This design was run with a modified .lib file in place of the original IHP SG13G2 PDK's. Gate delays, capacitances and power were changed (see the excerpt below), so these are not the results of the original IHP SG13G2. The PDK's .lef, .gds and wire RC files are unchanged.

### config.mk
export PLATFORM = ihp-sg13g2
export DESIGN_NAME = board_store
export DESIGN_NICKNAME = d
export VERILOG_FILES = /design/src/rtl/board_pkg.sv /design/src/rtl/board_ram.sv /design/src/rtl/board_store.sv
export SDC_FILE = /design/constraint.sdc
export NUM_CORES = 1
export LEC_CHECK = 0
export BUFFER_PORTS_ARGS = -buffer_cell sg13g2_buf_4
export CELL_PAD_IN_SITES_DETAIL_PLACEMENT = 1
export CELL_PAD_IN_SITES_GLOBAL_PLACEMENT = 1
export CORE_UTILIZATION = 25
export CTS_CLUSTER_SIZE = 5
export DETAILED_ROUTE_END_ITERATION = 8
export LIB_FILES = /design/modified/sg13g2_stdcell_typ_1p20V_25C.lib
export PLACE_DENSITY = 0.55
export SYNTH_ARGS = -nofsm -noshare
export SYNTH_HDL_FRONTEND = slang
export SYNTH_SLANG_ARGS = --single-unit
export TNS_END_PERCENT = 30
### constraint.sdc
create_clock -name clk -period 8.42 [get_ports clk]
set_clock_uncertainty 0.2 [all_clocks]
set_input_delay 1.263 -clock clk [delete_from_list [all_inputs] [get_ports clk]]
set_output_delay 1.263 -clock clk [all_outputs]
set_load 0.05 [all_outputs]
### src/rtl/board_pkg.sv
// Shared board definitions for the five-in-a-row blocks: cell encoding,
// board geometry, address field helpers and the board store FSM states.
package board_pkg;

  localparam int unsigned BOARD_ROW_BITS  = 4;
  localparam int unsigned BOARD_COL_BITS  = 4;
  localparam int unsigned BOARD_ROWS      = 1 << BOARD_ROW_BITS;
  localparam int unsigned BOARD_COLS      = 1 << BOARD_COL_BITS;
  localparam int unsigned BOARD_ADDR_BITS = BOARD_ROW_BITS + BOARD_COL_BITS;
  localparam int unsigned BOARD_CELLS     = BOARD_ROWS * BOARD_COLS;

  localparam logic [1:0] CELL_EMPTY = 2'b00;
  localparam logic [1:0] CELL_BLACK = 2'b01;
  localparam logic [1:0] CELL_WHITE = 2'b10;

  typedef logic [BOARD_ADDR_BITS-1:0] board_addr_t;

  typedef enum logic {
    ST_CLEAR = 1'b0,
    ST_IDLE  = 1'b1
  } board_state_e;

  // Address is {row, col} with the row in the upper bits.
  function automatic logic [BOARD_ROW_BITS-1:0] addr_row(input board_addr_t a);
    return a[BOARD_ADDR_BITS-1:BOARD_COL_BITS];
  endfunction

  function automatic logic [BOARD_COL_BITS-1:0] addr_col(input board_addr_t a);
    return a[BOARD_COL_BITS-1:0];
  endfunction

  function automatic board_addr_t cell_addr(input logic [BOARD_ROW_BITS-1:0] row,
                                            input logic [BOARD_COL_BITS-1:0] col);
    return {row, col};
  endfunction

endpackage

### src/rtl/board_ram.sv
// Board cell storage: one synchronous read port and one write port.
// A read and write to the same cell on one edge returns the old contents.
import board_pkg::*;

module board_ram #(
  parameter int unsigned ADDR_W = 8
) (
  input  logic              clk,
  input  logic              reset,
  input  logic [ADDR_W-1:0] rd_addr,
  output logic [1:0]        rd_data,
  input  logic              we,
  input  logic [ADDR_W-1:0] wr_addr,
  input  logic [1:0]        wr_data
);

  localparam int unsigned DEPTH = 1 << ADDR_W;

  logic [1:0] mem [0:DEPTH-1];

  // Array has no reset; the owner sweeps it clean after reset.
  always_ff @(posedge clk) begin
    if (we) begin
      mem[wr_addr] <= wr_data;
    end
  end

  always_ff @(posedge clk or posedge reset) begin
    if (reset) begin
      rd_data <= CELL_EMPTY;
    end else begin
      rd_data <= mem[rd_addr];
    end
  end

endmodule

### src/rtl/board_store.sv
// Board memory responder: clears the grid after reset or on request, serves
// checker reads, and accepts placements only onto empty cells.
import board_pkg::*;

module board_store #(
  parameter int unsigned ROW_BITS = 4,
  parameter int unsigned COL_BITS = 4
) (
  input  logic                       clk,
  input  logic                       reset,
  input  logic [ROW_BITS+COL_BITS-1:0] rd_addr,
  output logic [1:0]                 rd_data,
  input  logic                       wr_req,
  input  logic [ROW_BITS+COL_BITS-1:0] wr_addr,
  input  logic [1:0]                 wr_chess,
  output logic                       wr_ack,
  output logic                       wr_reject,
  input  logic                       clear_req,
  output logic                       busy,
  output logic [ROW_BITS+COL_BITS:0] piece_count,
  output logic                       full
);

  localparam int unsigned ADDR_W  = ROW_BITS + COL_BITS;
  localparam int unsigned CELLS   = 1 << ADDR_W;
  localparam int unsigned COUNT_W = ADDR_W + 1;

  board_state_e      state;
  logic [ADDR_W-1:0] sweep;
  logic [CELLS-1:0]  occupied;

  // Placement captured on one edge and resolved on the next.
  logic              pend_valid;
  logic [ADDR_W-1:0] pend_addr;
  logic [1:0]        pend_chess;

  logic              pend_ok_c;
  logic              ram_we_c;
  logic [ADDR_W-1:0] ram_waddr_c;
  logic [1:0]        ram_wdata_c;

  assign pend_ok_c = pend_valid && !occupied[pend_addr] &&
                     (pend_chess == CELL_BLACK || pend_chess == CELL_WHITE);

  // Write port: sweep owns it while clearing, otherwise accepted placements.
  always_comb begin
    ram_we_c    = 1'b0;
    ram_waddr_c = pend_addr;
    ram_wdata_c = pend_chess;
    if (state == ST_CLEAR) begin
      ram_we_c    = 1'b1;
      ram_waddr_c = sweep;
      ram_wdata_c = CELL_EMPTY;
    end else if (pend_ok_c) begin
      ram_we_c = 1'b1;
    end
  end

  always_ff @(posedge clk or posedge reset) begin
    if (reset) begin
      state       <= ST_CLEAR;
      sweep       <= '0;
      busy        <= 1'b1;
      occupied    <= '0;
      pend_valid  <= 1'b0;
      pend_addr   <= '0;
      pend_chess  <= CELL_EMPTY;
      wr_ack      <= 1'b0;
      wr_reject   <= 1'b0;
      piece_count <= '0;
      full        <= 1'b0;
    end else begin
      wr_ack     <= pend_ok_c;
      wr_reject  <= pend_valid && !pend_ok_c;
      pend_valid <= 1'b0;
      case (state)
        ST_CLEAR: begin
          sweep <= sweep + 1'b1;
          if (sweep == '1) begin
            state <= ST_IDLE;
            busy  <= 1'b0;
          end
        end
        ST_IDLE: begin
          if (pend_ok_c) begin
            occupied[pend_addr] <= 1'b1;
            piece_count         <= piece_count + 1'b1;
            full                <= (piece_count == COUNT_W'(CELLS - 1));
          end
          // A placement already in flight still completes; the sweep wipes it.
          if (clear_req) begin
            state       <= ST_CLEAR;
            sweep       <= '0;
            busy        <= 1'b1;
            occupied    <= '0;
            piece_count <= '0;
            full        <= 1'b0;
          end else if (wr_req) begin
            pend_valid <= 1'b1;
            pend_addr  <= wr_addr;
            pend_chess <= wr_chess;
          end
        end
      endcase
    end
  end

  board_ram #(
    .ADDR_W (ADDR_W)
  ) u_ram (
    .clk     (clk),
    .reset   (reset),
    .rd_addr (rd_addr),
    .rd_data (rd_data),
    .we      (ram_we_c),
    .wr_addr (ram_waddr_c),
    .wr_data (ram_wdata_c)
  );

endmodule

### ihp-sg13g2_excerpts/config.mk
# From ihp-sg13g2/config.mk (excerpt)
# A value set with ?= is a default, which the design's own settings replace.
export DONT_USE_CELLS += \
sg13g2_lgcp_1 \
sg13g2_sighold \
sg13g2_slgcp_1 \
sg13g2_dfrbp_2
export IO_PLACER_V ?= Metal2
export IO_PLACER_H ?= Metal3
export CORE_MARGIN ?= 17.5
export PLACE_DENSITY ?= 0.65
export MIN_ROUTING_LAYER    ?= Metal2
export MAX_ROUTING_LAYER    ?= Metal5
### ihp-sg13g2_excerpts/tech.lef
# From ihp-sg13g2/lef/sg13g2_tech.lef (excerpt)
LAYER Metal2
  TYPE ROUTING ;
  DIRECTION VERTICAL ;
  PITCH 0.48 ;
  WIDTH 0.20 ;
END Metal2
LAYER Metal3
  TYPE ROUTING ;
  DIRECTION HORIZONTAL ;
  PITCH 0.42 ;
  WIDTH 0.20 ;
END Metal3
LAYER Metal4
  TYPE ROUTING ;
  DIRECTION VERTICAL ;
  PITCH 0.48 ;
  WIDTH 0.20 ;
END Metal4
LAYER Metal5
  TYPE ROUTING ;
  DIRECTION HORIZONTAL ;
  PITCH 0.42 ;
  WIDTH 0.20 ;
END Metal5
# From ihp-sg13g2/lef/sg13g2_stdcell.lef (excerpt)
SITE CoreSite
  CLASS CORE ;
  SIZE 0.48 BY 3.78 ;
END CoreSite
### ihp-sg13g2_excerpts/setRC.tcl
# From ihp-sg13g2/setRC.tcl (excerpt)
# Resistance in kohm and capacitance in pF, per um of wire. Final timing uses extracted values instead.
set_layer_rc -layer Metal2 -resistance 2.53519E-03 -capacitance 1.69121E-04
set_layer_rc -layer Metal3 -resistance 1.54329E-03 -capacitance 1.82832E-04
set_layer_rc -layer Metal4 -resistance 6.31424E-04 -capacitance 1.66454E-04
set_layer_rc -layer Metal5 -resistance 6.84051E-04 -capacitance 8.57431E-05
set_wire_rc -signal -resistance 2.07259E-03 -capacitance 1.73072E-04
set_wire_rc -clock -resistance 2.48603E-03 -capacitance 1.44812E-04
### ihp-sg13g2_excerpts/modified/cells.lib
/* modified .lib (not the original values) */
/* An excerpt, not the whole library; the values are the modified ones that the flow read. Cells:
   for some kinds of gate, the type with the most instances after synthesis (run 1). Some cells of
   the worst setup path after synthesis (run 1) are included. Delay tables are given for some arcs
   of that path, cut to the rows and columns near its slews and loads. Of an arc's conditions, only
   those that set its delay on the path are kept. The other tables are samples, cut to their first
   index points. Everything else is left out. */
/* /design/modified/sg13g2_stdcell_typ_1p20V_25C.lib (modified) */
library (sg13g2_stdcell_typ_1p20V_25C) {
  delay_model : table_lookup;
  capacitive_load_unit (1,pf);
  leakage_power_unit : "1pW";
  time_unit : "1ns";
  voltage_unit : "1V";
  input_threshold_pct_fall : 50;
  input_threshold_pct_rise : 50;
  nom_voltage : 1.2;
  output_threshold_pct_fall : 50;
  output_threshold_pct_rise : 50;
  slew_lower_threshold_pct_fall : 20;
  slew_lower_threshold_pct_rise : 20;
  slew_upper_threshold_pct_fall : 80;
  slew_upper_threshold_pct_rise : 80;
  power_lut_template (POWER_7x7ds1) {
    variable_1 : input_transition_time;
    variable_2 : total_output_net_capacitance;
  }
  lu_table_template (TIMING_DELAY_7x7ds1) {
    variable_1 : input_net_transition;
    variable_2 : total_output_net_capacitance;
  }
  power_lut_template (passive_POWER_7x1ds1) {
    variable_1 : input_transition_time;
  }
  cell (sg13g2_a21oi_1) {
    area : 9.072;
    cell_leakage_power : 84.713;
    pin (Y) {
      direction : "output";
      function : "!((A1*A2)+B1)";
      max_capacitance : 0.3;
      timing () {
        related_pin : "B1";
        timing_sense : negative_unate;
        timing_type : combinational;
        when : "(A1 * !A2)";
        cell_fall (TIMING_DELAY_7x7ds1) {
          index_1 ("0.0186, 0.0966");
          index_2 ("0.001, 0.0234");
          values ( \
            "0.0164732, 0.0550213", \
            "0.0325959, 0.089187" \
          );
        }
      }
    }
    pin (A1) {
      direction : "input";
      capacitance : 0.0030742;
      rise_capacitance : 0.00304564;
      fall_capacitance : 0.00310276;
    }
    pin (A2) {
      direction : "input";
      capacitance : 0.00311048;
      rise_capacitance : 0.00315774;
      fall_capacitance : 0.00306322;
    }
    pin (B1) {
      direction : "input";
      capacitance : 0.00293586;
      rise_capacitance : 0.00300778;
      fall_capacitance : 0.00286395;
    }
  }
  cell (sg13g2_and2_1) {
    area : 9.072;
    cell_leakage_power : 103.208;
    pin (X) {
      direction : "output";
      function : "(A*B)";
      max_capacitance : 0.3;
      timing () {
        related_pin : "A";
        timing_sense : positive_unate;
        timing_type : combinational;
        cell_rise (TIMING_DELAY_7x7ds1) {
          index_1 ("0.0186, 0.0966");
          index_2 ("0.001, 0.0234");
          values ( \
            "0.0762421, 0.155344", \
            "0.11326, 0.193482" \
          );
        }
      }
    }
    pin (A) {
      direction : "input";
      capacitance : 0.00251713;
      rise_capacitance : 0.00251893;
      fall_capacitance : 0.00251533;
    }
    pin (B) {
      direction : "input";
      capacitance : 0.00251076;
      rise_capacitance : 0.0025636;
      fall_capacitance : 0.00245791;
    }
  }
  cell (sg13g2_buf_1) {
    area : 7.2576;
    cell_leakage_power : 79.4282;
    pin (X) {
      direction : "output";
      function : "A";
      max_capacitance : 0.3;
      timing () {
        related_pin : "A";
        timing_sense : positive_unate;
        timing_type : combinational;
        cell_rise (TIMING_DELAY_7x7ds1) {
          index_1 ("0.0186, 0.0966, 0.174, 0.3294, 0.6408");
          index_2 ("0.001, 0.0234, 0.039, 0.0648, 0.108");
          values ( \
            "0.0596411, 0.138378, 0.190669, 0.276983, 0.421163", \
            "0.0995692, 0.179074, 0.23145, 0.317628, 0.462029", \
            "0.124546, 0.204935, 0.257212, 0.343535, 0.487742", \
            "0.15949, 0.243245, 0.295423, 0.381356, 0.525395", \
            "0.206467, 0.29881, 0.35054, 0.436364, 0.579868" \
          );
        }
      }
    }
    pin (A) {
      direction : "input";
      capacitance : 0.00208232;
      rise_capacitance : 0.00210931;
      fall_capacitance : 0.00205533;
    }
  }
  cell (sg13g2_dfrbpq_1) {
    area : 48.9888;
    cell_leakage_power : 250.153;
    pin (Q) {
      direction : "output";
      function : "IQ";
      max_capacitance : 0.3;
      timing () {
        related_pin : "CLK";
        timing_sense : non_unate;
        timing_type : rising_edge;
        cell_rise (TIMING_DELAY_7x7ds1) {
          index_1 ("0.0186, 0.0966, 0.174");
          index_2 ("0.001, 0.0234");
          values ( \
            "0.10004, 0.141796", \
            "0.124085, 0.166209", \
            "0.140513, 0.18256" \
          );
        }
      }
    }
    pin (CLK) {
      direction : "input";
      capacitance : 0.00293586;
      rise_capacitance : 0.00314751;
      fall_capacitance : 0.00268893;
      internal_power () {
        rise_power (passive_POWER_7x1ds1) {
          index_1 ("0.0186, 0.0966");
          values ( \
            "0.0154655, 0.0149247" \
          );
        }
      }
    }
    pin (D) {
      direction : "input";
      capacitance : 0.0015048;
      rise_capacitance : 0.0014941;
      fall_capacitance : 0.0015155;
    }
    pin (RESET_B) {
      direction : "input";
      capacitance : 0.00539186;
      rise_capacitance : 0.00540239;
      fall_capacitance : 0.00538308;
    }
    ff (IQ,IQN) {
      clear : "RESET_B'";
      clocked_on : "CLK";
      next_state : "D";
    }
  }
  cell (sg13g2_inv_1) {
    area : 5.4432;
    cell_leakage_power : 54.1828;
    pin (Y) {
      direction : "output";
      function : "!(A)";
      max_capacitance : 0.3;
      timing () {
        related_pin : "A";
        timing_sense : negative_unate;
        timing_type : combinational;
        cell_rise (TIMING_DELAY_7x7ds1) {
          index_1 ("0.0186, 0.0966, 0.174");
          index_2 ("0.001, 0.0234, 0.039");
          values ( \
            "0.0238551, 0.0984804, 0.148639", \
            "0.0462067, 0.14776, 0.199917", \
            "0.0573728, 0.186795, 0.245035" \
          );
        }
      }
    }
    pin (A) {
      direction : "input";
      capacitance : 0.00229396;
      rise_capacitance : 0.00233536;
      fall_capacitance : 0.00225257;
    }
  }
  cell (sg13g2_mux2_1) {
    area : 18.144;
    cell_leakage_power : 229.095;
    pin (X) {
      direction : "output";
      function : "(!S*A0)+(S*A1)";
      max_capacitance : 0.3;
      timing () {
        related_pin : "A1";
        timing_sense : positive_unate;
        timing_type : combinational;
        cell_fall (TIMING_DELAY_7x7ds1) {
          index_1 ("0.0186, 0.0966");
          index_2 ("0.001, 0.0234");
          values ( \
            "0.0698353, 0.123673", \
            "0.092646, 0.147195" \
          );
        }
      }
      internal_power () {
        related_pin : "S";
        rise_power (POWER_7x7ds1) {
          index_1 ("0.0186, 0.0966, 0.174");
          index_2 ("0.001, 0.0234");
          values ( \
            "0.0100752, 0.0104977", \
            "0.00997383, 0.0103749", \
            "0.0099392, 0.0102617" \
          );
        }
      }
    }
    pin (A0) {
      direction : "input";
      capacitance : 0.002002;
      rise_capacitance : 0.00203257;
      fall_capacitance : 0.00197142;
    }
    pin (A1) {
      direction : "input";
      capacitance : 0.00207692;
      rise_capacitance : 0.00210737;
      fall_capacitance : 0.00204647;
    }
    pin (S) {
      direction : "input";
      capacitance : 0.00363622;
      rise_capacitance : 0.00366954;
      fall_capacitance : 0.0036029;
    }
  }
  cell (sg13g2_mux4_1) {
    area : 38.1024;
    pin (X) {
      direction : "output";
      function : "(A0*(!S0*!S1))+(A1*(S0*!S1))+(A2*(!S0*S1))+(A3*(S0*S1))";
      max_capacitance : 0.3;
      timing () {
        related_pin : "S0";
        timing_sense : negative_unate;
        timing_type : combinational;
        when : "(A2 * !A3 * S1)";
        cell_fall (TIMING_DELAY_7x7ds1) {
          index_1 ("0.3294, 0.6408");
          index_2 ("0.001, 0.0234");
          values ( \
            "0.213731, 0.271708", \
            "0.253706, 0.311876" \
          );
        }
      }
    }
    pin (A0) {
      direction : "input";
      capacitance : 0.00200333;
      rise_capacitance : 0.00203463;
      fall_capacitance : 0.00197202;
    }
    pin (A1) {
      direction : "input";
      capacitance : 0.00198701;
      rise_capacitance : 0.0020164;
      fall_capacitance : 0.00195764;
    }
    pin (A2) {
      direction : "input";
      capacitance : 0.00200236;
      rise_capacitance : 0.00203242;
      fall_capacitance : 0.0019723;
    }
    pin (A3) {
      direction : "input";
      capacitance : 0.00204682;
      rise_capacitance : 0.00207604;
      fall_capacitance : 0.0020176;
    }
    pin (S0) {
      direction : "input";
      capacitance : 0.00593912;
      rise_capacitance : 0.00707808;
      fall_capacitance : 0.00480017;
    }
    pin (S1) {
      direction : "input";
      capacitance : 0.003613;
      rise_capacitance : 0.00365278;
      fall_capacitance : 0.00357322;
    }
  }
  cell (sg13g2_nand3_1) {
    area : 9.072;
    cell_leakage_power : 46.2079;
    pin (Y) {
      direction : "output";
      function : "!(A*B*C)";
      max_capacitance : 0.3;
      timing () {
        related_pin : "A";
        timing_sense : negative_unate;
        timing_type : combinational;
        cell_rise (TIMING_DELAY_7x7ds1) {
          index_1 ("0.0186, 0.0966");
          index_2 ("0.001, 0.0234");
          values ( \
            "0.0251062, 0.0875995", \
            "0.0483083, 0.129721" \
          );
        }
      }
    }
    pin (A) {
      direction : "input";
      capacitance : 0.0024766;
      rise_capacitance : 0.00250754;
      fall_capacitance : 0.00244567;
    }
    pin (B) {
      direction : "input";
      capacitance : 0.00258816;
      rise_capacitance : 0.00267882;
      fall_capacitance : 0.0024975;
    }
    pin (C) {
      direction : "input";
      capacitance : 0.00256209;
      rise_capacitance : 0.00266621;
      fall_capacitance : 0.00245796;
    }
  }
  cell (sg13g2_nor2_1) {
    area : 7.2576;
    pin (Y) {
      direction : "output";
      function : "!(A+B)";
      max_capacitance : 0.3;
      timing () {
        related_pin : "B";
        timing_sense : negative_unate;
        timing_type : combinational;
        cell_rise (TIMING_DELAY_7x7ds1) {
          index_1 ("0.0186, 0.0966");
          index_2 ("0.001, 0.0234");
          values ( \
            "0.0357981, 0.169563", \
            "0.0589015, 0.20522" \
          );
        }
      }
    }
    pin (A) {
      direction : "input";
      capacitance : 0.00218929;
      rise_capacitance : 0.00216877;
      fall_capacitance : 0.00220981;
    }
    pin (B) {
      direction : "input";
      capacitance : 0.00210172;
      rise_capacitance : 0.00215479;
      fall_capacitance : 0.00204864;
    }
  }
  cell (sg13g2_nor3_1) {
    area : 9.072;
    cell_leakage_power : 48.4929;
    pin (Y) {
      direction : "output";
      function : "!(A+B+C)";
      max_capacitance : 0.3;
    }
    pin (A) {
      direction : "input";
      capacitance : 0.00216791;
      rise_capacitance : 0.00213849;
      fall_capacitance : 0.00219731;
    }
    pin (B) {
      direction : "input";
      capacitance : 0.00217603;
      rise_capacitance : 0.00216911;
      fall_capacitance : 0.00218295;
    }
    pin (C) {
      direction : "input";
      capacitance : 0.00208711;
      rise_capacitance : 0.00214285;
      fall_capacitance : 0.00203136;
    }
  }
  cell (sg13g2_o21ai_1) {
    area : 9.072;
    cell_leakage_power : 103.845;
    pin (Y) {
      direction : "output";
      function : "!((A1+A2)*B1)";
      max_capacitance : 0.3;
      timing () {
        related_pin : "A1";
        timing_sense : negative_unate;
        timing_type : combinational;
        cell_rise (TIMING_DELAY_7x7ds1) {
          index_1 ("0.0186, 0.0966, 0.174");
          index_2 ("0.001, 0.0234, 0.039");
          values ( \
            "0.0688467, 0.230336, 0.340914", \
            "0.0982087, 0.263713, 0.374582", \
            "0.117301, 0.292278, 0.403553" \
          );
        }
      }
      internal_power () {
        related_pin : "B1";
        rise_power (POWER_7x7ds1) {
          index_1 ("0.0186, 0.0966, 0.174");
          index_2 ("0.001, 0.0234");
          values ( \
            "0.00127734, 0.0016647", \
            "0.00116167, 0.00148667", \
            "0.0012735, 0.00137757" \
          );
        }
      }
    }
    pin (A1) {
      direction : "input";
      capacitance : 0.00296696;
      rise_capacitance : 0.00304848;
      fall_capacitance : 0.00288545;
    }
    pin (A2) {
      direction : "input";
      capacitance : 0.00293973;
      rise_capacitance : 0.00310424;
      fall_capacitance : 0.00277522;
    }
    pin (B1) {
      direction : "input";
      capacitance : 0.00282447;
      rise_capacitance : 0.00290367;
      fall_capacitance : 0.00274528;
    }
  }
  cell (sg13g2_or4_1) {
    area : 14.5152;
    cell_leakage_power : 115.421;
    pin (X) {
      direction : "output";
      function : "(A+B+C+D)";
      max_capacitance : 0.3;
      timing () {
        related_pin : "A";
        timing_sense : positive_unate;
        timing_type : combinational;
        cell_rise (TIMING_DELAY_7x7ds1) {
          index_1 ("0.0186, 0.0966");
          index_2 ("0.001, 0.0234, 0.039");
          values ( \
            "0.0479605, 0.0974056, 0.128777", \
            "0.0785473, 0.127884, 0.159266" \
          );
        }
      }
    }
    pin (A) {
      direction : "input";
      capacitance : 0.00214792;
      rise_capacitance : 0.00215885;
      fall_capacitance : 0.00213698;
    }
    pin (B) {
      direction : "input";
      capacitance : 0.00207263;
      rise_capacitance : 0.00210177;
      fall_capacitance : 0.00204351;
    }
    pin (C) {
      direction : "input";
      capacitance : 0.00204544;
      rise_capacitance : 0.00208776;
      fall_capacitance : 0.00200314;
    }
    pin (D) {
      direction : "input";
      capacitance : 0.0019773;
      rise_capacitance : 0.00206385;
      fall_capacitance : 0.00189075;
    }
  }
  cell (sg13g2_tiehi) {
    area : 7.2576;
    cell_leakage_power : 47.6142;
    pin (L_HI) {
      direction : "output";
      function : "1";
    }
  }
  cell (sg13g2_xor2_1) {
    area : 14.5152;
    cell_leakage_power : 116.435;
    pin (X) {
      direction : "output";
      function : "(A^B)";
      max_capacitance : 0.3;
      timing () {
        related_pin : "A";
        timing_sense : non_unate;
        timing_type : combinational;
        cell_rise (TIMING_DELAY_7x7ds1) {
          index_1 ("0.0186, 0.0966, 0.174");
          index_2 ("0.001, 0.0234");
          values ( \
            "0.0593135, 0.192574", \
            "0.088213, 0.226005", \
            "0.105899, 0.254146" \
          );
        }
      }
    }
    pin (A) {
      direction : "input";
      capacitance : 0.00557291;
      rise_capacitance : 0.00563924;
      fall_capacitance : 0.00550657;
    }
    pin (B) {
      direction : "input";
      capacitance : 0.00498154;
      rise_capacitance : 0.00506027;
      fall_capacitance : 0.00490282;
    }
  }
}
Results with the modified .lib:
## Word level (Yosys, flattened, before mapping)

Memories as Yosys holds them, arrays and structs flattened. A register that Yosys moved wholly into a read port is not among the register bits.
Cells that the tools add are included.

- Bits in writable memories: 512
- Register bits after elaboration: 289
- Memories: 1

- Eq/ne operators: 6
- $lt $le $gt $ge: 2
- Mux-type cells: 27
- Bitwise logic cells: 3
- Reduce and logical (&&, ||, !) cells: 11
- $add $sub $neg: 2

Memories:

| name | depth | bits a word | read ports | clocked after memory_dff | write ports | RTL line | source |
|---|---|---|---|---|---|---|---|
| u_ram.mem | 256 | 2 | 1 | 1 | 1 | board_ram.sv:19 | `logic [1:0] mem [0:DEPTH-1];` |

Operators with widths:

| kind | number |
|---|---|
| $mux W256 | 2 |
| $or A256 B256 Y256 | 1 |
| $mux W9 | 2 |
| $mux W8 | 2 |
| $pmux W8 S2 | 1 |
| $mux W1 | 15 |
| $add A9 B1 Y9 const B | 1 |
| $eq A9 B8 Y1 const B | 1 |
| $lt A8 B9 Y1 const B | 1 |
| $add A8 B1 Y8 const B | 1 |
| $bmux W1 S8 | 1 |
| $demux W1 S8 | 1 |
| $eq A8 B8 Y1 const B | 1 |
| $ge A8 B1 Y1 const B | 1 |
| $logic_and A1 B1 Y1 | 4 |
| $pmux W1 S2 | 2 |
| $reduce_and A2 Y1 | 2 |
| $reduce_and A3 Y1 | 1 |
| $eq A2 B1 Y1 const B | 1 |
| $eq A2 B2 Y1 const B | 1 |
| $logic_not A1 Y1 | 2 |
| $mux W2 | 1 |
| $ne A2 B1 Y1 const B | 1 |
| $ne A2 B2 Y1 const B | 1 |
| 3 further kinds | 4 |

## Logic depth before layout (Yosys ltp)

Gate-level depths: netlist (run 1).

- Depth in word-level cells: 9
- Mapped depth: 16
- Gate-level depth less buffers: 8

## Hierarchy

A second synthesis (run 1) with hierarchy kept.

- Cell total of the unflattened synthesis: 3,399
- Area, all modules: 73,450.3 um^2

By module, submodules not included:

| module | cells an instance | times used | area each (um^2) | sequential area each (um^2) |
|---|---|---|---|---|
| board_ram | 1,863 | 1 | 46,498.1 | 25,180.2 |
| board_store | 1,536 | 1 | 26,952.2 | 14,157.8 |

## Worst setup path after synthesis (run 1)

OpenSTA, ideal clock, no wires.

- Kind: input to register
- Start point: in rd_addr[2]
- End point: reg u_ram.rd_data[0] (read register of u_ram.mem)
- Data required time: 8.144 ns
- Data arrival time: 2.530 ns
- Stages on the path: 9
- Setup time: 0.076 ns
- Path slack: 5.614 ns
- Cell sequence: buf_1 -> buf_1 -> buf_1 -> mux4_1 -> mux4_1 -> mux4_1 -> mux2_1 -> nor2_1 -> a21oi_1

RTL lines:

| what | RTL line | source |
|---|---|---|
| start: declaration | board_store.sv:11 | `input logic [ROW_BITS+COL_BITS-1:0] rd_addr,` |
| end: declaration | board_ram.sv:11 | `output logic [1:0] rd_data,` |

## Final worst setup path (run 1)

- Start point: reg pend_addr[1]
- End point: mem u_ram.mem[220][1]

- Cells in the longest elaborated chain, start to end: 9

Ends and longest elaborated chain:

| what | RTL line | source |
|---|---|---|
| start: declaration | board_store.sv:34 | `logic [ADDR_W-1:0] pend_addr;` |
| start signal: assignment | board_store.sv:100 | `pend_addr <= wr_addr;` |
| $bmux W1 S8 | board_store.sv:42 | `assign pend_ok_c = pend_valid && !occupied[pend_addr] &&` |
| $mux W1 (implied by the code) | board_store.sv:42 |  |
| $logic_not A1 Y1 | board_store.sv:42 |  |
| $logic_and A1 B1 Y1 (2 in series) | board_store.sv:42 |  |
| $mux W1 | board_store.sv:54 | `end else if (pend_ok_c) begin` |
| $mux W1 | board_store.sv:50 | `if (state == ST_CLEAR) begin` |
| $mux W1 | board_ram.sv:23 | `if (we) begin` |
| $mux W1 (implied by the code) | board_ram.sv:24 | `mem[wr_addr] <= wr_data;` |
| end: declaration | board_ram.sv:19 |  |

Several ways; a longest one is shown, not always the timed one. The select of a mux whose other input is x is not followed.

## The excerpt's cells in the synthesized netlist (run 1)

Instances and area:

| cell | number | area (um^2) |
|---|---|---|
| dfrbpq_1 | 803 | 39,338.0 |
| o21ai_1 | 716 | 6,495.6 |
| nand3_1 | 460 | 4,173.1 |
| buf_1 | 321 | 2,329.7 |
| mux2_1 | 314 | 5,697.2 |
| nor3_1 | 297 | 2,694.4 |
| and2_1 | 266 | 2,413.2 |
| mux4_1 | 215 | 8,192.0 |
| or4_1 | 86 | 1,248.3 |
| nor2_1 | 77 | 558.8 |
| inv_1 | 29 | 157.9 |
| a21oi_1 | 25 | 226.8 |
| xor2_1 | 2 | 29.0 |
| tiehi | 1 | 7.3 |
| other types (21) | 903 | 9,020.7 |
| all cells | 4,515 | 82,582.0 |

## Slew, load and delay along the worst setup path after synthesis (run 1)

OpenSTA, ideal clock, no wires.

- Kind: input to register
- Input arrival: 1.2630 ns

Arc by arc:

| cell | timing arc | edges | slew at the input (ns) | load capacitance (pF) | cell delay (ns) |
|---|---|---|---|---|---|
| buf_1 | A to X | rise to rise | 0.0000 | 0.0063 | 0.0688 |
| buf_1 | A to X | rise to rise | 0.0424 | 0.0389 | 0.2026 |
| buf_1 | A to X | rise to rise | 0.1993 | 0.0708 | 0.3696 |
| mux4_1 | S0 to X | rise to fall | 0.3543 | 0.0020 | 0.2196 |
| mux4_1 | A3 to X | fall to fall | 0.0304 | 0.0020 | 0.1296 |
| mux4_1 | A3 to X | fall to fall | 0.0294 | 0.0020 | 0.1294 |
| mux2_1 | A1 to X | fall to fall | 0.0272 | 0.0020 | 0.0749 |
| nor2_1 | B to Y | fall to rise | 0.0236 | 0.0030 | 0.0493 |
| a21oi_1 | B1 to Y | rise to fall | 0.0449 | 0.0015 | 0.0229 |

- Data arrival time: 2.5297 ns
- Data required time: 8.1440 ns
- Path slack: 5.6142 ns

Results with the modified .lib:
==> flow_summary.yaml, run 1 <==
synthesis:
  synth-seq-cells: 803
  yosys-top-cells-area: "dfrbpq_1 (48%), mux4_1 (9.9%), o21ai_1 (7.9%)"
  yosysSeqAreaShare_pct: 47.6
  synth_area_per_cell_um2: 18.3
  muxShareOfSynthArea_pct: 16.8
  synth_area_um2: 82600
  yosys_warnings: 1
  yosysUniqueCellTypes: 35
  synth_comb_area_leader: "simple AND/OR/NAND/NOR gates"
  syn_inst: 4515
  synth_top_area_share_pct: 47.6
  synth.largest_area_cell: "dfrbpq_1"
  synth_simple_gate_area_share_pct: 19.1
  synth_compound_area_share_pct: 8.47
  synth_xor_area_share_pct: 0.0527
timing:
  fin_crit_sh_pct: 54.6
  setup_violations: 0
  relSlewSlack_pct: 67.7
  final_hold_viol_count: 5
  hold_ws_ps: -0.867
  drv_fanout: 1
  fmax_ghz: 0.217
  tightestPinTransition_ps: 809
  rsz0062_at_grt: "false"
  worst_slack_ps: 3820
  fin_setup_tns_ps: 0
  drv_slew: 0
  post-route-min-period_ps: 4600
drt:
  wl_per_cell_um: 38.3
  antenna_left: 0
  viasPerCell: 6.61
  wl_um: 205000
  drtIter0Drc: 1693
  via_count: 35412
  drc: 0
  dr.pass1.iters: 5
setup_path:
  cpPeakStageDelay_ps: 340
  slowest_stage: "buf_1"
  worstPathMaxFanout: 8
  crit_top_cell: "buf_1"
  worstSetupEndpointType: "flip-flop"
  cp_cell_sequence: "buf_1, buf_1, buf_1, buf_1, buf_1, mux4_1, nand2_1, nand3_1, nand4_1, a22oi_1, and4_1, buf_1, buf_1, buf_1, buf_1, buf_1, buf_1, buf_1, buf_1, or4_1, nand3_1"
  cp.arrival_ps: 4830
  path_class: "reg2reg"
  critPathLaunchType: "flip-flop"
  crit_required_ps: 8650
floorplanning:
  fp.dieW_um: 610
  die_h_um: 610
  core_area_um2: 328000
  io_pins: 37
  die-area_um2: 372000
  nWellTaps: 0
  num_rows: 151
  initial_utilization_pct: 25.2
cells_and_area:
  n_antenna_cell: 0
  syn2layout_area_growth_pct: 15.1
  nNetsFinal: 5376
  stdcell_area_um2: 95000
  final_cell_mix: "dfrbpq_1 (803), o21ai_1 (716), buf_1 (688), tiehi (512), nand3_1 (460)"
  final_common_cell: "dfrbpq_1"
  drive_gt1_share_pct: 4.71
run_status:
  violations: "negative hold slack, max-fanout violations"
  status: "finished with violations"
clock_network:
  cts.sinks: 803
  insertion_delay_ps: 510
  post_cts_resized: 0
  cts_buffer_depth: 4
  cts_tree: "built"
  cts_buffers: 210
  cts_hold_buf: 0
  htree_levels: 5
  cts_root_buf: "buf_16"
  clk_pin_slew_ps: 30
  post-cts-setup-buffer-count: 0
job:
  cap_viol_max_count: 0
hold_path:
  min_path_type: "reg2reg"
grt:
  grt_usage_pct: 6.99
  grt_start_max_net_pins: 17
  grt_overflow: 0
  antenna_found_initial: 1
  grt_pass1_vias: 38723
  grt_pass1_wl_um: 304000
place:
  gp_congestion: 0.454
  place_hpwl_um: 153000
  placedInstanceArea_um2: 85400
  pre_cts_ws_ps: 3760
  io_buffers: 36
pwr:
  p_per_area_nw_per_um2: 142
  power.total_uw: 13500
  vdd_ir_drop_max_uv: 4710
  leakage_uw: 11.8
==> flip-flops by register name (all words and copies together) (netlist names) <==
register	cells
u_ram.mem	512
occupied	256
piece_count	9
pend_addr	8
sweep	8
pend_chess	2
u_ram.rd_data	2
busy	1
full	1
pend_valid	1
state	1
wr_ack	1
wr_reject	1
==> cells in the mapped netlist <==
cell / number
a21o_1: 9
dfrbpq_1: 803
nor2_1: 77
buf_16: 7
buf_4: 111
nor4_1: 9
nand3_1: 460
nand2b_1: 18
buf_1: 321
xor2_1: 2
mux2_1: 314
a22oi_1: 12
nand2_1: 457
and4_1: 2
xnor2_1: 1
inv_2: 1
and2_1: 266
o21ai_1: 716
nor3_1: 297
buf_2: 129
tiehi: 1
nand3b_1: 11
and3_1: 5
a21oi_1: 25
nand4_1: 21
nand2_2: 2
inv_1: 29
nor4_2: 1
a221oi_1: 2
nor2b_1: 20
or3_1: 3
buf_8: 40
mux4_1: 215
or2_1: 42
or4_1: 86
==> final cells by class <==
cell class	count	area, um^2
tie	512	3720
timing repair buffer	724	5520
multi-input combinational	3073	36700
sequential	803	39300
clock inverter	1	7.26
inverter	30	165
fill	22962	233000
clock buffer	211	9570
==> per-layer routing <==
metal	routed length, um	track usage (%)	up-vias
Metal5	4	0	-
Metal4	2270	0.0725	2
Metal3	97000	12.2	331
Metal2	106000	16.0	17029
Metal1	-	-	18050
==> stage by stage <==
| step | utilization, % | std cells |
|---|---|---|
| floorplan | - | 5026 |
| global placement | 26.1 | 5142 |
| detailed placement | 26.1 | 5142 |
| CTS | 29.0 | 5354 |
| global route | 29.0 | 5354 |
| finish | 29.0 | 5354 |
==> path summary, 6_finish.rpt <==
kind                                            from                           to  slack, ps  cells after the start
hold reg to reg            occupied[233]$_DFFE_PP0P_    occupied[233]$_DFFE_PP0P_       -0.9                      2
min in group asynchronous                      reset    occupied[208]$_DFFE_PP0P_       1050                      3
setup reg to reg            pend_addr[1]$_DFFE_PP0P_  u_ram.mem[220][1]$_DFFE_PP_       3820                     21
max in group asynchronous                      reset     occupied[36]$_DFFE_PP0P_       5590                      7
setup / recovery            pend_addr[1]$_DFFE_PP0P_  u_ram.mem[220][1]$_DFFE_PP_       3820                     21
hold / removal             occupied[233]$_DFFE_PP0P_    occupied[233]$_DFFE_PP0P_       -0.9                      2
==> worst max-delay path: cells and delay by family, from the launching register on <==
family	cells	cell delay (ps)
DFF	1	150
muxes	1	170
and+or+nand+nor	6	780
AOI/OAI and AO/OA	1	90
buffers and inverters	13	3110
==> where the power goes <==
part | switching (uW) | internal (uW) | total [uW]
Clock | 1490 | 2720 | 4230
Combinational | 1050 | 593 | 1650
Sequential | 77.0 | 7500 | 7580
Total | 2620 | 10800 | 13500
==> logic make-up after synthesis <==
group                  after synthesis
AO/OA/AOI/OAI                      764
XOR/XNOR                             3
buffers and inverters              638
flip-flops                         803
multiplexers                       529
other                                1
AND/OR/NAND/NOR                   1777
(Power assumes the default switching activity.)
==> run 2, diff against run 1 <==
PLACE_DENSITY = 0.57   (was 0.55)
clock period = 4.15 ns   (was 8.42 ns; I/O delays follow)
Results with the modified .lib:
==> flow_summary.yaml, run 2 (synthesis results as in run 1) <==
grt:
  grt_start_max_net_pins: 17
  grt_usage_pct: 7.01
  grt_overflow: 0
  antenna_found_initial: 0
  grt_pass1_wl_um: 305000
  grt_pass1_vias: 39085
setup_path:
  r2r_slack_ps: 820
  timing.rr.end: "u_ram.mem[197][0]$_DFFE_PP_"
  critPathLaunchType: "flip-flop"
  rr_startpoint: "pend_addr[0]$_DFFE_PP0P_"
  slowest_stage: "buf_1"
  worstPathMaxFanout: 8
  rr_worst_depth: 15
  crit_required_ps: 4380
  path_class: "reg2reg"
  cp_cell_sequence: "buf_1, buf_1, mux4_1, nor2_1, nor4_1, o21ai_1, nand4_1, nand4_1, buf_1, buf_2, buf_1, buf_1, buf_1, nand3_1, nand3_1"
  crit_top_cell: "buf_1"
  cp.arrival_ps: 3560
  worstSetupEndpointType: "flip-flop"
  cpPeakStageDelay_ps: 330
cells_and_area:
  fillers: 22927
  syn2layout_area_growth_pct: 16.0
  n_antenna_cell: 0
  postLayoutCoreUtil_pct: 29.2
  stdcell_area_um2: 95800
  nNetsFinal: 5437
  drive_gt1_share_pct: 5.69
  regMostFlops: "u_ram.mem"
  final_cell_mix: "dfrbpq_1 (803), o21ai_1 (716), buf_1 (683), tiehi (512), nand3_1 (460)"
  largest_reg_flops: 512
  final_common_cell: "dfrbpq_1"
  top_regs: "u_ram.mem (512), occupied (256), piece_count (9)"
hold_path:
  min_path_type: "reg2reg"
  min_from: "occupied[204]$_DFFE_PP0P_"
  hold_end: "occupied[204]$_DFFE_PP0P_"
  hold_depth: 2
clock_network:
  cts_buffers: 210
  htree_levels: 5
  clk_pin_slew_ps: 30
  post_cts_resized: 0
  post-cts-setup-buffer-count: 0
  cts_root_buf: "buf_16"
  cts_buffer_depth: 4
  cts_tree: "built"
  cts.sinks: 803
  insertion_delay_ps: 520
timing:
  drv_slew: 0
  hold_ws_ps: -1.30
  setup_violations: 0
  fin_setup_tns_ps: 0
  drv_fanout: 1
  fmax_ghz: 0.300
  tightestPinTransition_ps: 685
  worst_slack_ps: 821
  relSlewSlack_pct: 72.7
  post-route-min-period_ps: 3330
  fin_crit_sh_pct: 80.2
  final_hold_viol_count: 5
  rsz0062_at_grt: "false"
pwr:
  leakage_uw: 11.8
  p_per_area_nw_per_um2: 285
  vdd_ir_drop_max_uv: 4520
drt:
  antenna_left: 0
  drtIter0Drc: 1589
  viasPerCell: 6.61
  dr.pass1.iters: 5
  via_count: 35818
  wl_per_cell_um: 37.9
  wl_um: 205000
  drc: 0
floorplanning:
  nWellTaps: 0
  die-area_um2: 372000
  die_h_um: 610
  io_pins: 37
  num_rows: 151
  initial_utilization_pct: 25.2
  fp.dieW_um: 610
  core_area_um2: 328000
place:
  placedInstanceArea_um2: 86000
  place_hpwl_um: 154000
  gp_congestion: 0.454
  pre_cts_ws_ps: 837
  io_buffers: 36
job:
  cap_viol_max_count: 0
run_status:
  violations: "negative hold slack, max-fanout violations"
  status: "finished with violations"
run 2: cell count changes in the layout (fill, tap and decap cells not counted):
cell / change
buf_2: +40
dlygate4sd3_1: +11
buf_4: +10
buf_1: -5
buf_8: +4
buf_16: +1
inv_1: -1
inv_2: +1
run 2: per-layer routing:
layer	wire length (um)	vias to the layer above	GRT usage [%]
Metal1	-	18189	-
Metal2	105000	17297	16.1
Metal5	25	-	0
Metal4	2060	2	0.0439
Metal3	97800	330	12.2
run 2: worst max-delay path by stage:
stage,from,end,slack (ps)
3_3_place_gp,pend_addr[0]$_DFFE_PP0P_,u_ram.mem[221][0]$_DFFE_PP_,940
3_5_place_dp,pend_addr[0]$_DFFE_PP0P_,u_ram.mem[209][0]$_DFFE_PP_,840
2_1_floorplan,reset,busy$_DFFE_PP1P_,340
5_1_grt,pend_addr[0]$_DFFE_PP0P_,u_ram.mem[209][0]$_DFFE_PP_,520
6_report,pend_addr[0]$_DFFE_PP0P_,u_ram.mem[197][0]$_DFFE_PP_,820
4_1_cts,pend_addr[0]$_DFFE_PP0P_,u_ram.mem[209][0]$_DFFE_PP_,830
run 2: area by class of cell:
cell class / count / area, um^2 / share of cell area [%]
clock buffers: 211 / 9570 / 9.99
clock inverters: 1 / 7.26 / 0.00758
inverters: 30 / 167 / 0.174
multi-input cells: 3073 / 36700 / 38.3
flip-flops and latches: 803 / 39300 / 41.1
tie cells: 512 / 3720 / 3.88
repair buffers: 785 / 6310 / 6.58
run 2: stage by stage:
step           std cells  hold slack (ps)  total power (uW)
6_report            5415            -1.30             27300
5_1_grt             5415             6.25             28100
4_1_cts             5415            0.294             27400
3_5_place_dp        5192            -4.90             18900
3_3_place_gp        5192            -8.81             18900
2_1_floorplan       5026            -18.5             17900
run 2: what timing repair did:
action	in CTS	in global routing
endpoints found under the setup margin	0	0
hold buffers	11	0
endpoints found under the hold margin	12	0
run 2: power by group:
part / total [uW] / switching [uW] / internal, uW
logic: 3400 / 2140 / 1260
clock network: 8570 / 3030 / 5530
registers: 15400 / 157 / 15200
run 2: critical path: cells and delay by family (launching register included):
kind	cells	cell delay, ps
AOI/OAI and AO/OA	1	110
buffers and inverters	7	1910
DFF	1	190
muxes	1	220
and+or+nand+nor	6	620
==> run 3, diff against run 2 <==
clock period = 3 ns   (was 4.15 ns; I/O delays follow)
Results with the modified .lib:
==> flow_summary.yaml, run 3 (synthesis results as in run 1) <==
run_status:
  status: "finished with violations"
  violations: "negative hold slack, max-fanout violations"
place:
  gp_congestion: 0.453
  place_hpwl_um: 155000
  io_buffers: 36
drt:
  wl_um: 207000
  via_count: 36098
  dr.pass1.iters: 4
  wl_per_cell_um: 37.5
  drtIter0Drc: 1699
  route.metal4.wl_um: 2850
  viasPerCell: 6.55
  drc: 0
  antenna_left: 0
  route.metal3.wl_um: 96900
  wl_metal2_um: 107000
cells_and_area:
  regMostFlops: "u_ram.mem"
  n_antenna_cell: 0
  syn2layout_area_growth_pct: 17.9
  final_common_cell: "dfrbpq_1"
  nNetsFinal: 5533
  largest_reg_flops: 512
  top_regs: "u_ram.mem (512), occupied (256), piece_count (9)"
  final_cell_mix: "dfrbpq_1 (803), o21ai_1 (716), buf_1 (662), tiehi (512), nand3_1 (460)"
  drive_gt1_share_pct: 7.62
timing:
  drv_slew: 0
  drv_fanout: 1
  tightestPinTransition_ps: 640
  fin_setup_tns_ps: 0
  post-route-min-period_ps: 2850
  setup_violations: 0
  fmax_ghz: 0.351
  final_hold_viol_count: 5
  fin_crit_sh_pct: 94.9
  relSlewSlack_pct: 74.5
  hold_ws_ps: -2.07
grt:
  grt_start_max_net_pins: 17
  grt_usage_pct: 7.06
  grt_overflow: 0
  antenna_found_initial: 1
  grt_pass1_wl_um: 307000
  grt_pass1_vias: 39302
clock_network:
  insertion_delay_ps: 520
  htree_levels: 5
  cts_root_buf: "buf_16"
  cts_buffer_depth: 4
  clk_pin_slew_ps: 30
  cts_buffers: 210
  cts_tree: "built"
  cts.sinks: 803
pwr:
  leakage_uw: 11.7
  p_clk_share_pct: 31.0
  netSwitchingFraction_pct: 19.5
  power.total_uw: 38100
  vdd_ir_drop_max_uv: 6270
  intPower_uw: 30700
  combPwrFrac_pct: 13.3
  p_sw_uw: 7430
  p_seq_share_pct: 55.7
  p_per_area_nw_per_um2: 392
floorplanning:
  initial_utilization_pct: 25.2
  num_rows: 151
  die_h_um: 610
  fp.dieW_um: 610
  core_area_um2: 328000
  io_pins: 37
  die-area_um2: 372000
  nWellTaps: 0
setup_path:
  worstPathMaxFanout: 8
  worstSetupEndpointType: "flip-flop"
  rr_worst_depth: 14
  cp.arrival_ps: 3080
  critPathLaunchType: "flip-flop"
  r2r_slack_ps: 150
  crit_required_ps: 3230
  path_class: "reg2reg"
job:
  cap_viol_max_count: 0
hold_path:
  min_path_type: "reg2reg"
  hold_depth: 2
run 3: power groups by stage:
| stage | clock (uW) | combinational, uW | sequential [uW] |
|---|---|---|---|
| 2_1_floorplan | 0 | 3400 | 21300 |
| 3_3_place_gp | 0 | 5020 | 21400 |
| 3_5_place_dp | 0 | 5030 | 21400 |
| 4_1_cts | 11900 | 5070 | 21300 |
| 5_1_grt | 12400 | 5520 | 21300 |
| 6_report | 11800 | 5070 | 21300 |
run 3: metrics by stage:
step | setup WS [ps] | utilization, % | cell area (um^2) | std cells | hold WS, ps
global placement | 48.7 | 26.7 | 87400 | 5276 | -9.04
detailed placement | 47.5 | 26.7 | 87400 | 5277 | -4.56
finish | 154 | 29.7 | 97300 | 5511 | -2.07
global route | -12.8 | 29.7 | 97300 | 5511 | 6.63
CTS | 18.1 | 29.7 | 97300 | 5508 | 0.0357
floorplan | 764 | - | 86300 | 5026 | -18.5
run 3: final timing paths:
check                                    startpoint                           to
setup reg to reg           pend_addr[0]$_DFFE_PP0P_  u_ram.mem[194][0]$_DFFE_PP_
setup / recovery           pend_addr[0]$_DFFE_PP0P_  u_ram.mem[194][0]$_DFFE_PP_
min in group asynchronous                     reset     occupied[49]$_DFFE_PP0P_
hold / removal             occupied[12]$_DFFE_PP0P_     occupied[12]$_DFFE_PP0P_
hold reg to reg            occupied[12]$_DFFE_PP0P_     occupied[12]$_DFFE_PP0P_
max in group asynchronous                     reset    occupied[241]$_DFFE_PP0P_
run 3: cell type report:
type	count	area, um^2
multi-input combinational	3073	36700
fill	22871	230000
inverter	30	171
tie	512	3720
clock buffer	211	9570
timing repair buffer	881	7820
sequential	803	39300
clock inverter	1	7.26
run 3: critical path, stage by stage (launching register included):
cell	delay [ps]
dfrbpq_1	170
buf_1	310
mux4_1	220
nor2_1	140
nor4_1	90
o21ai_1	100
nand4_1	220
nand4_1	110
buf_4	170
buf_4	200
buf_1	260
buf_1	160
buf_1	200
nand3_1	130
nand3_1	70
run 3: what timing repair did:
action / CTS / global route
setup buffers: 0 / 3
cloned: 0 / 0
pin swaps: 0 / 2
resized for setup: 1 / 7
hold buffers: 19 / 0
endpoints found under the hold margin: 17 / 0
setup endpoints to repair: 4 / 185
run 3: metal layers:
metal	vias up	GRT usage (%)	share of wire, %
Metal1	18396	-	-
Metal4	2	0.0340	1.4
Metal2	17285	16.5	52
Metal5	-	0	0.0068
Metal3	415	12.1	47
